==> src/rtl/tff_toggle_debouncer_if.sv <==
// Button-to-TFF bundle: raw button level in, clean toggle request and status out.
interface tff_toggle_debouncer_if;
    logic btn_in;
    logic t_pulse;
    logic btn_stable;
    logic settling;

    modport master (
        output btn_in,
        input  t_pulse,
        input  btn_stable,
        input  settling
    );

    modport slave (
        input  btn_in,
        output t_pulse,
        output btn_stable,
        output settling
    );
endinterface

==> src/rtl/tff_toggle_debouncer.sv <==
// Turns a bouncy asynchronous push-button level into one registered t_pulse per
// qualified press, via a 2-flop synchroniser, a run-length counter and a 4-state FSM.
module tff_toggle_debouncer #(
    parameter int unsigned DEBOUNCE_CYCLES = 4,
    parameter int unsigned CNT_W           = 8
) (
    input  logic                  clk,
    input  logic                  rst,
    tff_toggle_debouncer_if.slave bus
);

    typedef enum logic [1:0] {
        IDLE_LOW    = 2'd0,
        CHK_HIGH    = 2'd1,
        STABLE_HIGH = 2'd2,
        CHK_LOW     = 2'd3
    } state_t;

    localparam logic [CNT_W-1:0] LAST_CNT = CNT_W'(DEBOUNCE_CYCLES - 1);
    localparam logic [CNT_W-1:0] ONE_CNT  = CNT_W'(1);
    localparam logic [CNT_W-1:0] ZERO_CNT = '0;
    localparam bit               SINGLE   = (DEBOUNCE_CYCLES == 1);

    logic             r_sync_p0;
    logic             r_sync_p1;
    state_t           r_state;
    logic [CNT_W-1:0] r_cnt;
    logic             r_t_pulse;
    logic             r_btn_stable;

    state_t           w_state_nxt;
    logic [CNT_W-1:0] w_cnt_nxt;
    logic             w_t_pulse_nxt;
    logic             w_btn_stable_nxt;

    // Stage p0 -> p1: metastability guard; only r_sync_p1 feeds the FSM.
    always_ff @(posedge clk or negedge rst) begin
        if (!rst) begin
            r_sync_p0 <= 1'b0;
            r_sync_p1 <= 1'b0;
        end else begin
            r_sync_p0 <= bus.btn_in;
            r_sync_p1 <= r_sync_p0;
        end
    end

    // Qualification stage: state, run counter and registered outputs.
    always_ff @(posedge clk or negedge rst) begin
        if (!rst) begin
            r_state      <= IDLE_LOW;
            r_cnt        <= ZERO_CNT;
            r_t_pulse    <= 1'b0;
            r_btn_stable <= 1'b0;
        end else begin
            r_state      <= w_state_nxt;
            r_cnt        <= w_cnt_nxt;
            r_t_pulse    <= w_t_pulse_nxt;
            r_btn_stable <= w_btn_stable_nxt;
        end
    end

    always_comb begin
        w_state_nxt      = r_state;
        w_cnt_nxt        = r_cnt;
        w_t_pulse_nxt    = 1'b0;
        w_btn_stable_nxt = r_btn_stable;

        unique case (r_state)
            IDLE_LOW: begin
                if (r_sync_p1) begin
                    // With a one-sample window the first high sample already qualifies.
                    if (SINGLE) begin
                        w_state_nxt      = STABLE_HIGH;
                        w_cnt_nxt        = ZERO_CNT;
                        w_btn_stable_nxt = 1'b1;
                        w_t_pulse_nxt    = 1'b1;
                    end else begin
                        w_state_nxt = CHK_HIGH;
                        w_cnt_nxt   = ONE_CNT;
                    end
                end else begin
                    w_cnt_nxt = ZERO_CNT;
                end
            end

            CHK_HIGH: begin
                if (!r_sync_p1) begin
                    w_state_nxt = IDLE_LOW;
                    w_cnt_nxt   = ZERO_CNT;
                end else if (r_cnt == LAST_CNT) begin
                    w_state_nxt      = STABLE_HIGH;
                    w_cnt_nxt        = ZERO_CNT;
                    w_btn_stable_nxt = 1'b1;
                    w_t_pulse_nxt    = 1'b1;
                end else begin
                    w_cnt_nxt = r_cnt + ONE_CNT;
                end
            end

            STABLE_HIGH: begin
                if (!r_sync_p1) begin
                    if (SINGLE) begin
                        w_state_nxt      = IDLE_LOW;
                        w_cnt_nxt        = ZERO_CNT;
                        w_btn_stable_nxt = 1'b0;
                    end else begin
                        w_state_nxt = CHK_LOW;
                        w_cnt_nxt   = ONE_CNT;
                    end
                end else begin
                    w_cnt_nxt = ZERO_CNT;
                end
            end

            CHK_LOW: begin
                if (r_sync_p1) begin
                    w_state_nxt = STABLE_HIGH;
                    w_cnt_nxt   = ZERO_CNT;
                end else if (r_cnt == LAST_CNT) begin
                    w_state_nxt      = IDLE_LOW;
                    w_cnt_nxt        = ZERO_CNT;
                    w_btn_stable_nxt = 1'b0;
                end else begin
                    w_cnt_nxt = r_cnt + ONE_CNT;
                end
            end

            default: begin
                w_state_nxt = IDLE_LOW;
                w_cnt_nxt   = ZERO_CNT;
            end
        endcase
    end

    assign bus.t_pulse    = r_t_pulse;
    assign bus.btn_stable = r_btn_stable;
    assign bus.settling   = (r_state == CHK_HIGH) || (r_state == CHK_LOW);

endmodule

==> src/flat_wrapper.sv <==
// flat-port wrapper written by rule: the top's interface ports become plain ports
module tff_toggle_debouncer_flat 
#(
    parameter int unsigned DEBOUNCE_CYCLES = 4,
    parameter int unsigned CNT_W           = 8
)
  (clk, rst, bus_btn_in, bus_t_pulse, bus_btn_stable, bus_settling);
  tff_toggle_debouncer_if bus_i ();
  input  logic clk;
  input  logic rst;
  input wire logic [$bits(bus_i.btn_in)-1:0] bus_btn_in;
  output wire logic [$bits(bus_i.t_pulse)-1:0] bus_t_pulse;
  output wire logic [$bits(bus_i.btn_stable)-1:0] bus_btn_stable;
  output wire logic [$bits(bus_i.settling)-1:0] bus_settling;
  assign bus_i.btn_in = bus_btn_in;
  assign bus_t_pulse = bus_i.t_pulse;
  assign bus_btn_stable = bus_i.btn_stable;
  assign bus_settling = bus_i.settling;
  tff_toggle_debouncer #(.DEBOUNCE_CYCLES(DEBOUNCE_CYCLES), .CNT_W(CNT_W)) u_core (.clk(clk), .rst(rst), .bus(bus_i));
endmodule
==> config.mk <==
export PLATFORM = asap7
export DESIGN_NAME = tff_toggle_debouncer_flat
export DESIGN_NICKNAME = d
export VERILOG_FILES = /design/src/rtl/tff_toggle_debouncer_if.sv /design/src/rtl/tff_toggle_debouncer.sv /design/src/flat_wrapper.sv
export SDC_FILE = /design/constraint.sdc
export NUM_CORES = 1
export LEC_CHECK = 0
export BUFFER_PORTS_ARGS = -buffer_cell BUFx2_ASAP7_75t_R
export CAP_MARGIN = 20
export CORE_MARGIN = 1
export CORE_UTILIZATION = 51
export CORNER = TC
export CTS_BUF_LIST = BUFx4_ASAP7_75t_R BUFx8_ASAP7_75t_R BUFx16f_ASAP7_75t_R
export DETAILED_ROUTE_END_ITERATION = 10
export PLACE_DENSITY = 0.74
export SLEW_MARGIN = 40
export SYNTH_ARGS = -nofsm -noshare
export SYNTH_HDL_FRONTEND = slang
export SYNTH_SLANG_ARGS = --single-unit
==> constraint.sdc <==
# times in ps, capacitances in fF
create_clock -name clk -period 230 [get_ports clk]
set_input_delay 23 -clock clk [delete_from_list [all_inputs] [get_ports clk]]
set_output_delay 23 -clock clk [all_outputs]
set_load 0.5 [all_outputs]
### Word-level counts from Yosys, hierarchy flattened

Index checks and enable logic that the tools add are counted.

* bits in registers: 14
* logic and storage cells: 45
* latch bits: 0
* input bits: 3
* ROM bits: 0
* memories: 0
* RAM bits: 0

* eq/ne operators: 12
* add/subtract/negate cells: 1
* divide/modulo/power cells: 0
* shifts and indexed selects: 0
* multiplexer cells: 21
* magnitude comparators: 0
* reductions and logical operators: 5
* multipliers: 0
* bitwise operators: 0

Operator list (count)
* $pmux W8 S4: 1
* $mux W8: 3
* $mux W2: 6
* $mux W1: 9
* $add A8 B1 Y8 const B: 1
* $eq A8 B2 Y1 const B: 1
* $ne A2 B1 Y1 const B: 4
* $pmux W2 S4: 1
* $reduce_and A5 Y1: 1
* $eq A2 B2 Y1 const B: 2
* $ne A2 B2 Y1 const B: 2
* $reduce_and A4 Y1: 1
* $ne A3 B1 Y1 const B: 1
* $ne A3 B3 Y1 const B: 1
* $eq A2 B1 Y1 const B: 1
* $logic_not A2 Y1: 1
* $pmux W1 S2: 1
* $reduce_bool A2 Y1: 1
* $logic_or A1 B1 Y1: 1

### Depth between registers and ports, before layout

Gate-level depths: netlist of run 1.

* depth in word-level cells: 4
* gate-level depth with buffers: 4
* gate-level depth less buffers: 4

### Worst setup path after synthesis of run 1

OpenSTA, ideal clock, no wires.

* path type: register to register
* start point: register u_core.r_cnt[0]
* end point: register u_core.r_cnt[7]
* buffers on the path: 0
* stages on the path, launching flop included: 5
* slack: -16.4 ps
* period minus slack after synthesis: 246.4 ps
* library setup time: 18.6 ps
* data required time: 211.4 ps
* arrival: 227.8 ps
* cells stage by stage: DFFASRHQNx1 > OR5x1 > OR3x1 > XOR2x2 > AND2x4

* cells in the longest elaborated chain, start to end: 4
* elaborated cells on any way between the ends: 6

RTL lines
* start: declaration: RTL line tff_toggle_debouncer.sv:27 `logic [CNT_W-1:0] r_cnt;`
* start signal: assignment: RTL line tff_toggle_debouncer.sv:56 `r_cnt <= w_cnt_nxt;`
* $add A8 B1 Y8 / $eq A8 B2 Y1 (equally long branches)
* $mux W8 *: RTL line tff_toggle_debouncer.sv:90, tff_toggle_debouncer.sv:119
* $mux W8 (on tied branches): RTL line tff_toggle_debouncer.sv:116, tff_toggle_debouncer.sv:87
* $pmux W8 S4 *: RTL line tff_toggle_debouncer.sv:68 `unique case (r_state)`
* via u_core.w_cnt_nxt[7]: RTL line tff_toggle_debouncer.sv:32 `logic [CNT_W-1:0] w_cnt_nxt;`

Mark *: on every way through the listed nets, which the timed path passes. The rest lies on a longest branch.
A chain may end at the register's enable or synchronous reset.

### Final worst setup path of run 1

* start point: register u_core.r_cnt[4]
* end point: register u_core.r_cnt[7]

Same word-level chain as after synthesis.

==> results of run 1 <==
## sequential cells by signal, summed over array words and instances, names as in the netlist
register / flops
u_core.r_sync_p1: 1
u_core.bus.t_pulse: 1
u_core.r_state: 2
u_core.r_cnt: 8
u_core.bus.btn_stable: 1
u_core.r_sync_p0: 1
## worst paths after layout
kind,start,slack [ps],to
setup / recovery,u_core.r_cnt[4]$_DFF_PN0_,6,u_core.r_cnt[7]$_DFF_PN0_
min in group clk,bus_btn_in,8,u_core.r_sync_p0$_DFF_PN0_
setup reg to reg,u_core.r_cnt[4]$_DFF_PN0_,6,u_core.r_cnt[7]$_DFF_PN0_
hold / removal,rst,6,u_core.r_state[0]$_DFFE_PN0P_
hold reg to reg,u_core.r_sync_p0$_DFF_PN0_,48,u_core.r_sync_p1$_DFF_PN0_
max in group asynchronous,rst,206,u_core.bus.btn_stable$_DFFE_PN0P_
## through the flow
stage | setup TNS, ps | util (%)
3_3_place_gp | 0 | 69.1
5_1_grt | 0 | 73.6
6_report | 0 | 73.6
3_5_place_dp | 0 | 69.1
4_1_cts | 0 | 73.6
2_1_floorplan | -12.0 | -
## metal layers
layer  GRT usage, %  part of all wire [%]  up-vias
M1                -                     -      234
M2             11.2                    34      337
M3             10.6                    50       47
M4             1.83                    11        7
M5             2.70                   2.8        0
M6                0                     0        0
M7                0                     0        -
## where the power goes
group | total [mW] | switching, mW | internal [mW]
Combinational | 0.0822 | 0.0412 | 0.0411
Clock | 0.0609 | 0.0229 | 0.0379
Sequential | 0.0784 | 0.00855 | 0.0698
Total | 0.221 | 0.0727 | 0.149
## kinds of logic after synthesis
family | count (synthesis) | synth area share, %
buf+inv | 7 | 3.30
flops | 14 | 57.2
simple gates | 22 | 24.2
xor+xnor | 4 | 6.92
compound gates | 7 | 7.86
other cells | 1 | 0.472
## layout make-up
type / instances / area share (%)
clock buffer: 4 / 3.83
inverter: 7 / 2.44
timing repair buffer: 17 / 10.8
sequential: 14 / 42.3
tap: 30 / 6.97
tie: 14 / 4.88
multi-input combinational: 33 / 28.8
## what timing repair did
| action | CTS | global route |
|---|---|---|
| hold buffers | 4 | 0 |
| setup buffers | 0 | 0 |
| endpoints found under the hold margin | 15 | 0 |
| endpoints found under the setup margin | 0 | 0 |
| gates resized for setup | 0 | 0 |
## layout by cell type, fill, tap and decap left out, types with 3 or more instances in the layout
| master | synthesis | final |
|---|---|---|
| AND3x1 | 5 | 5 |
| BUFx2 | 0 | 9 |
| BUFx3 | 0 | 8 |
| BUFx4 | 0 | 3 |
| DFFASRHQNx1 | 14 | 14 |
| INVx1 | 7 | 7 |
| NAND2x1 | 3 | 3 |
| NOR2x1 | 5 | 5 |
| TIEHIx1 | 1 | 14 |
| XNOR2x2 | 3 | 3 |
## critical path: cells and delay by family, from the launching register on
kind	cells	cell delay [ps]
and+or+nand+nor	3	106
DFF	1	68
xor gates and xnor gates	1	36
==> out/qor.csv, run 1 <==
stage;metric;value;unit
outcome;status;complete, no violations;
logic_synthesis;yosys-top-cells-area;DFFASRHQNx1, XNOR2x2, AND3x1;
logic_synthesis;ys_ff_latch;14;
logic_synthesis;ys_seq_area_share;57.2;%
setup_path;rr_worst_depth;4;
sta;finalCritPeriodShare;97.5;%
cells_and_area;fin_nets;93;
place;dp_slack;8.29;ps
drt;m2_length;48;um
clocking;htreeDepth;1;
drt;antenna_left;0;
clocking;clock-root-buffer;BUFx4;
clocking;clock_path_buffers;2;
drt;wl_per_cell;1.18;um
power;cellPowerDensity;17600;mW/mm^2
min_path;hp-class;input port to asynchronous set/reset pin;
clocking;clkLatencyLatePin;49;ps
cells_and_area;seq_area;5.31;um^2
logic_synthesis;syn_area_per_cell;0.169;um^2
place;portBuffers;5;
setup_path;critical_path.max_stage_delay;68;ps
sta;rsz0062_at_grt;no;
setup_path;critPathKind;register to register;
die;initial_core_util;54.4;%
die;die_x;6.26;um
setup_path;crit_chain;OR5x1 -> OR3x1 -> XOR2x2 -> AND2x4;
cells_and_area;fin_cells;119;
clocking;path_clk_slew;18;ps
sta;fmax;4460;MHz
grt;grt_pass1_wl;242;um
cells_and_area;nFillCells;82;
setup_path;endpoint_kind;register;
power;ir_drop;0.00535;V
logic_synthesis;synth-main-ff-cell;DFFASRHQNx1;
clocking;cts_tree;built;
sta;final_max_slew_viol_count;0;
sta;fin_crit;224;ps
logic_synthesis;netlist_area;9.27;um^2
sta;skew;1.87;ps
logic_synthesis;synth_cell_type_count;18;
logic_synthesis;yosysTopAreaCellShare;57.2;%
sta;relSlewSlack;81.4;%
die;fp-row-count;15;
clocking;cts.sinks;14;
cells_and_area;syn2layout_area_growth;35.4;%
setup_path;setup.worst_path.start_class;register;
drt;wl;141;um
clocking;numCtsBuffers;3;
logic_synthesis;synthCells;55;
drt;dr_wl_m3;71;um
setup_path;arrival;259;ps
setup_path;crit_slowest_cell;DFFASRHQNx1;
sta;worst_slack;5.74;ps
logic_synthesis;synth_common_cells;DFFASRHQNx1, INVx1, AND3x1, NOR2x1;
cells_and_area;fin_area;12.6;um^2
sta;tightest_slew;59.7;ps
drt;vias_per_cell;5.25;
place;dp_cells;111;
setup_path;worstPathMaxFanout;3;
drt;first_pass_iters;1;
die;core;17.1;um^2
sta;hold_ws;6.07;ps
place;place_congestion;0.482;
logic_synthesis;synth-async-reset-ratio;100;%
drt;route.detailed.drc;0;
power;leakage;8.72;nW
drt;m4_length;16;um
drt;drt-initial-drc-count;0;
grt;first_global_vias;586;
place;hpwl;108;um
job;cap_violations;0;
cells_and_area;multi_input_area;3.62;um^2
drt;vias;625;
setup_path;worst-endpoint-required;264;ps
sta;setup_viol;0;
logic_synthesis;synthMostInstantiatedCell;DFFASRHQNx1;
grt;grt-ovfl-total;0;
cells_and_area;drive_gt1_share;34.8;%
die;die_y;6.26;um
power;design_power_total;0.221;mW
die;fp.dieArea;39.2;um^2
die;io_pins;6;
logic_synthesis;yosysTopAreaCell;DFFASRHQNx1;
grt;grt_max_degree;15;
cells_and_area;antenna_cells;0;
sta;timing.final.hold_violations;0;
place;placed_area;11.8;um^2
grt;track_usage;5.34;%
logic_synthesis;yosys_warnings;1;
Note: power is estimated with default switching activity, not from simulation.
==> inputs of run 2 (changes only) <==
--- a/config.mk
+++ b/config.mk
@@ -5,7 +5,7 @@
 export SDC_FILE = /design/constraint.sdc
 export NUM_CORES = 1
 export LEC_CHECK = 0
-export BUFFER_PORTS_ARGS = -buffer_cell BUFx2_ASAP7_75t_R
+export BUFFER_PORTS_ARGS = -buffer_cell BUFx4_ASAP7_75t_R
 export CAP_MARGIN = 20
 export CORE_MARGIN = 1
 export CORE_UTILIZATION = 51
==> run 2 against run 1 <==
Non-clock buffer count stayed put. Highest routed layer unchanged. Critical path depth is the same. Combinational power rose by 3.3%. Flip-flop and latch count is the same. Total power grew 0.89%. Largest power group unchanged. Maximum frequency is 0.12% higher. Register-to-register slack is essentially flat. Routed wire length fell by 9.2%. Setup slack gained 0.27 ps.
==> out/qor.csv, run 2 (synthesized netlist as in run 1, its figures left out) <==
stage;metric;value;unit;change
outcome;status;complete, no violations;;unchanged
sta;final_max_slew_viol_count;0;;unchanged
setup_path;endpoint_kind;register;;unchanged
clocking;cts_tree;built;;unchanged
place;hpwl;104;um;was 108 um
sta;hold_ws;11.8;ps;was 6.07 ps
sta;rsz0062_at_grt;no;;unchanged
setup_path;timing.rr.end;u_core.r_cnt[7]$_DFF_PN0_;;unchanged
sta;fin_crit;224;ps;about the same
sta;worst_slack;6.01;ps;was 5.74 ps
grt;first_global_vias;562;;was 586
drt;first_pass_iters;3;;was 1
cells_and_area;reg.largest.list;u_core.r_cnt: 8 flops, u_core.r_state: 2 flops;;unchanged
clocking;clkLatencyLatePin;49;ps;about the same
cells_and_area;largest_register_ffs;8;;unchanged
setup_path;setup.worst_path.start_class;register;;unchanged
min_path;hp-class;input port to asynchronous set/reset pin;;unchanged
place;place_congestion;0.498;;was 0.482
setup_path;critPathKind;register to register;;unchanged
sta;finalCritPeriodShare;97.4;%;was 97.5%
power;ir_drop;0.00492;V;was 0.00535 V
clocking;cts.sinks;14;;unchanged
drt;m2_length;51;um;was 48 um
grt;grt_pass1_wl;239;um;was 242 um
clocking;path_clk_slew;18;ps;about the same
sta;fin_tns_setup;0;ps;unchanged
grt;grt-ovfl-total;0;;unchanged
cells_and_area;antenna_cells;0;;unchanged
grt;track_usage;5.21;%;was 5.34%
setup_path;worst-endpoint-required;264;ps;about the same
die;io_pins;6;;unchanged
setup_path;crit_slowest_cell;DFFASRHQNx1;;unchanged
sta;timing.final.hold_violations;0;;unchanged
die;initial_core_util;54.4;%;unchanged
die;die_y;6.26;um;unchanged
clocking;htreeDepth;1;;unchanged
setup_path;cp_num_buf_inv;0;;unchanged
drt;route.detailed.drc;0;;unchanged
setup_path;arrival;258;ps;was 259 ps
sta;fmax;4460;MHz;about the same
drt;antenna_left;0;;unchanged
clocking;postCtsSetupBuffers;0;;unchanged
setup_path;rr_startpoint;u_core.r_cnt[4]$_DFF_PN0_;;unchanged
sta;setup_viol;0;;unchanged
clocking;clock-root-buffer;BUFx4;;unchanged
power;cellPowerDensity;17600;mW/mm^2;about the same
cells_and_area;fin_nets;93;;unchanged
die;core;17.1;um^2;unchanged
drt;drt-initial-drc-count;5;;was 0
power;design_power_total;0.223;mW;was 0.221 mW
clocking;clock_path_buffers;2;;unchanged
drt;wl_per_cell;1.08;um;was 1.18 um
drt;vias;562;;was 625
die;fp-row-count;15;;unchanged
die;fp.dieArea;39.2;um^2;unchanged
setup_path;rr_worst_depth;4;;unchanged
cells_and_area;top_register;u_core.r_cnt;;unchanged
sta;skew;2.13;ps;was 1.87 ps
clocking;numCtsBuffers;3;;unchanged
sta;relSlewSlack;81.9;%;was 81.4%
sta;tightest_slew;57.8;ps;was 59.7 ps
setup_path;worstPathMaxFanout;3;;unchanged
place;portBuffers;5;;unchanged
cells_and_area;nFillCells;94;;was 82
job;cap_violations;0;;unchanged
grt;grt_max_degree;15;;unchanged
drt;m4_length;8;um;was 16 um
setup_path;rrSetupSlack;6;ps;about the same
die;die_x;6.26;um;unchanged
cells_and_area;final_cell_mix;DFFASRHQNx1, TIEHIx1, BUFx4, BUFx3, INVx1;;was DFFASRHQNx1, TIEHIx1, BUFx2, BUFx3, INVx1
cells_and_area;syn2layout_area_growth;36.9;%;was 35.4%
place;dp_slack;8.32;ps;was 8.29 ps
drt;wl;128;um;was 141 um
setup_path;critPathTopFamily;simple AND/OR/NAND/NOR gates;;unchanged
power;leakage;9.08;nW;was 8.72 nW
drt;dr_wl_m3;64;um;was 71 um
setup_path;crit_chain;OR5x1 -> OR3x1 -> XOR2x2 -> AND2x4;;unchanged
cells_and_area;drive_gt1_share;34.8;%;unchanged
setup_path;critical_path.max_stage_delay;68;ps;about the same
drt;vias_per_cell;4.72;;was 5.25
==> run 2: changes by cell type in the layout (fill, tap and decap cells not counted) <==
cell   previous run  this run
BUFx2             9         4
BUFx4             3         8
==> run 2: layer usage <==
| metal | up-vias | global-route usage, % | share of wire (%) |
|---|---|---|---|
| M2 | 303 | 11.1 | 40 |
| M4 | 7 | 1.61 | 6.3 |
| M3 | 18 | 10.1 | 50 |
| M6 | 0 | 0 | 0 |
| M5 | 0 | 2.94 | 3.1 |
| M1 | 234 | - | - |
| M7 | - | 0 | 0 |
==> run 2: worst max-delay path by stage <==
stage	start	endpoint	depth (start not counted)
floorplan	u_core.r_cnt[1]$_DFF_PN0_	u_core.r_cnt[7]$_DFF_PN0_	4
global placement	u_core.r_cnt[4]$_DFF_PN0_	u_core.r_cnt[7]$_DFF_PN0_	4
detailed placement	u_core.r_cnt[4]$_DFF_PN0_	u_core.r_cnt[7]$_DFF_PN0_	4
CTS	u_core.r_cnt[4]$_DFF_PN0_	u_core.r_cnt[7]$_DFF_PN0_	4
global route	u_core.r_cnt[4]$_DFF_PN0_	u_core.r_cnt[7]$_DFF_PN0_	4
finish	u_core.r_cnt[4]$_DFF_PN0_	u_core.r_cnt[7]$_DFF_PN0_	4
==> run 2: area by class of cell <==
| cell class | count | area [um^2] | share of cell area [%] |
|---|---|---|---|
| sequential | 14 | 5.31 | 41.8 |
| tie | 14 | 0.612 | 4.82 |
| inverter | 7 | 0.306 | 2.41 |
| tap | 30 | 0.875 | 6.89 |
| timing repair buffer | 17 | 1.50 | 11.8 |
| multi-input combinational | 33 | 3.62 | 28.5 |
| clock buffer | 4 | 0.481 | 3.79 |
==> run 2: where the power goes <==
group          leakage [nW]  internal, mW  switching, mW
clock                 0.597        0.0379         0.0227
combinational          6.25        0.0435         0.0414
sequential             2.23        0.0698        0.00812
==> run 2: through the flow <==
step,cell area (um^2),cells,utilization (%)
final,12.7,119,74.4
after global routing,12.7,119,74.4
after CTS,12.7,119,74.4
after detailed placement,11.9,111,69.9
after global placement,11.9,111,69.9
after floorplan,9.84,68,-
==> run 2: tightest hold or removal path, cell delays in order <==
cell and delay (ps):
BUFx2 13, BUFx4 21, BUFx2 36
==> run 2: timing repair <==
| item | CTS | global route |
|---|---|---|
| endpoints found under the hold margin | 15 | 0 |
| gates resized for setup | 0 | 0 |
| hold buffers | 4 | 0 |
==> inputs of run 3 (changes only) <==
--- a/config.mk
+++ b/config.mk
@@ -12,8 +12,9 @@
 export CORNER = TC
 export CTS_BUF_LIST = BUFx4_ASAP7_75t_R BUFx8_ASAP7_75t_R BUFx16f_ASAP7_75t_R
 export DETAILED_ROUTE_END_ITERATION = 10
+export GPL_TIMING_DRIVEN = 1
 export PLACE_DENSITY = 0.74
-export SLEW_MARGIN = 40
+export SLEW_MARGIN = 20
 export SYNTH_ARGS = -nofsm -noshare
 export SYNTH_HDL_FRONTEND = slang
 export SYNTH_SLANG_ARGS = --single-unit
==> constraint.sdc (replaced) <==
# times in ps, capacitances in fF
create_clock -name clk -period 230 [get_ports clk]
set_input_delay 0 -clock clk [delete_from_list [all_inputs] [get_ports clk]]
set_output_delay 0 -clock clk [all_outputs]
set_load 0.5 [all_outputs]
==> run 3 against run 2 <==
Total power up 0.25%. Combinational power up 0.7%. Final cell count up 1.7%. Sequential share of layout area down 0.47 points. Design area up 1.1%. Flip-flop and latch count unchanged. Maximum frequency about the same. Sequential power about the same. Critical path depth unchanged. Hold slack worse by 7.2 ps. Die area unchanged. Count of clock-buffer cells in the layout unchanged. Critical endpoint unchanged. Largest cell class unchanged. Highest routed layer unchanged.
==> out/qor.csv, run 3 (synthesized netlist as in run 1, its figures left out) <==
stage;metric;value;unit;change
outcome;status;complete, no violations;;unchanged
sta;rsz0062_at_grt;no;;unchanged
die;die_x;6.26;um;unchanged
drt;vias;574;;was 562
job;cap_violations;0;;unchanged
setup_path;rr_startpoint;u_core.r_cnt[4]$_DFF_PN0_;;unchanged
sta;tightest_slew;58.4;ps;was 57.8 ps
drt;wl_per_cell;1.07;um;was 1.08 um
place;portBuffers;5;;unchanged
cells_and_area;seq_area;5.31;um^2;unchanged
cells_and_area;fin_util;75.3;%;was 74.4%
cells_and_area;fin_cells;121;;was 119
clocking;path_clk_slew;18;ps;about the same
sta;fmax;4460;MHz;about the same
sta;worst_slack;6.01;ps;about the same
setup_path;crit_chain;OR5x1 -> OR3x1 -> XOR2x2 -> AND2x4;;unchanged
die;initial_core_util;54.4;%;unchanged
sta;final_max_slew_viol_count;0;;unchanged
place;place_congestion;0.498;;unchanged
clocking;htreeDepth;1;;unchanged
sta;fin_crit;224;ps;about the same
setup_path;setup.worst_path.start_class;register;;unchanged
place;dp_cells;111;;unchanged
cells_and_area;top_register;u_core.r_cnt;;unchanged
setup_path;crit_slowest_cell;DFFASRHQNx1;;unchanged
grt;grt-ovfl-total;0;;unchanged
cells_and_area;fin_nets;95;;was 93
setup_path;worst-endpoint-required;264;ps;about the same
die;fp.dieArea;39.2;um^2;unchanged
setup_path;rr_worst_depth;4;;unchanged
sta;skew;2.13;ps;about the same
cells_and_area;largest_register_ffs;8;;unchanged
cells_and_area;antenna_cells;0;;unchanged
grt;grt_max_degree;15;;unchanged
setup_path;worstPathMaxFanout;3;;unchanged
clocking;cts.sinks;14;;unchanged
clocking;clkLatencyLatePin;49;ps;about the same
grt;track_usage;5.29;%;was 5.21%
cells_and_area;final_cell_mix;DFFASRHQNx1, TIEHIx1, BUFx4, BUFx3, INVx1;;unchanged
power;leakage;9.22;nW;was 9.08 nW
setup_path;rrSetupSlack;6;ps;about the same
clocking;clock-root-buffer;BUFx4;;unchanged
clocking;postCtsSetupBuffers;0;;unchanged
drt;first_pass_iters;3;;unchanged
setup_path;critical_path.max_stage_delay;68;ps;about the same
place;hpwl;104;um;unchanged
power;ir_drop;0.00492;V;about the same
sta;finalCritPeriodShare;97.4;%;about the same
setup_path;arrival;258;ps;about the same
sta;timing.final.hold_violations;0;;unchanged
cells_and_area;multi_input_area;3.62;um^2;unchanged
sta;relSlewSlack;81.8;%;was 81.9%
drt;drt-initial-drc-count;5;;unchanged
setup_path;endpoint_kind;register;;unchanged
sta;hold_ws;4.64;ps;was 11.8 ps
setup_path;timing.rr.end;u_core.r_cnt[7]$_DFF_PN0_;;unchanged
die;die_y;6.26;um;unchanged
cells_and_area;nFillCells;90;;was 94
sta;setup_viol;0;;unchanged
cells_and_area;syn2layout_area_growth;38.5;%;was 36.9%
min_path;hp-class;input port to asynchronous set/reset pin;;unchanged
cells_and_area;reg.largest.list;u_core.r_cnt: 8 flops, u_core.r_state: 2 flops;;unchanged
setup_path;critPathKind;register to register;;unchanged
clocking;numCtsBuffers;3;;unchanged
clocking;clock_path_buffers;2;;unchanged
die;io_pins;6;;unchanged
cells_and_area;drive_gt1_share;36.3;%;was 34.8%
drt;vias_per_cell;4.74;;was 4.72
place;dp_slack;8.32;ps;unchanged
drt;antenna_left;0;;unchanged
die;fp-row-count;15;;unchanged
drt;route.detailed.drc;0;;unchanged
clocking;cts_tree;built;;unchanged
grt;grt_pass1_wl;241;um;was 239 um
drt;wl;130;um;was 128 um
grt;first_global_vias;570;;was 562
power;design_power_total;0.224;mW;was 0.223 mW
die;core;17.1;um^2;unchanged
power;cellPowerDensity;17400;mW/mm^2;was 17600 mW/mm^2
run 3: timing repair:
item                      4_1_cts  5_1_grt
resized for setup               0        0
hold endpoints to repair       15        0
hold buffers                    6        0
run 3: worst max path at each step:
stage,startpoint,end,cells past startpoint
2_1_floorplan,u_core.r_cnt[1]$_DFF_PN0_,u_core.r_cnt[7]$_DFF_PN0_,4
3_3_place_gp,u_core.r_cnt[4]$_DFF_PN0_,u_core.r_cnt[7]$_DFF_PN0_,4
3_5_place_dp,u_core.r_cnt[4]$_DFF_PN0_,u_core.r_cnt[7]$_DFF_PN0_,4
4_1_cts,u_core.r_cnt[4]$_DFF_PN0_,u_core.r_cnt[7]$_DFF_PN0_,4
5_1_grt,u_core.r_cnt[4]$_DFF_PN0_,u_core.r_cnt[7]$_DFF_PN0_,4
6_report,u_core.r_cnt[4]$_DFF_PN0_,u_core.r_cnt[7]$_DFF_PN0_,4
run 3: area by class of cell:
cell class / instances / area share [%]
clock buffers: 4 / 3.75
inverters: 7 / 2.38
multi-input cells: 33 / 28.1
flip-flops and latches: 14 / 41.3
well taps: 30 / 6.81
tie cells: 14 / 4.77
repair buffers: 19 / 12.8
run 3: power by group:
group	switching [mW]	leakage, nW	internal [mW]
registers	0.00812	2.23	0.0698
clock network	0.0227	0.597	0.0379
logic	0.0415	6.39	0.0439
run 3: through the flow:
step	cell area [um^2]	TNS (ps)
CTS	12.8	0
detailed placement	11.9	0
global placement	11.9	0
finish	12.8	0
floorplan	9.84	-12.0
global route	12.8	0
run 3: worst max-delay path, delay by kind of cell (launching register included):
family                    cells  cell delay (ps)
and+or+nand+nor               3              106
xor gates and xnor gates      1               36
DFF                           1               68
run 3: per-layer routing:
layer / global-route usage [%] / share of wire [%] / wire length [um] / up-vias
M6: 0 / 0 / 0 / 0
M1: - / - / - / 238
M7: 0 / 0 / 0 / -
M3: 10.3 / 49 / 64 / 20
M5: 3.29 / 5.4 / 7 / 0
M4: 1.49 / 5.4 / 7 / 7
M2: 11.1 / 39 / 51 / 309
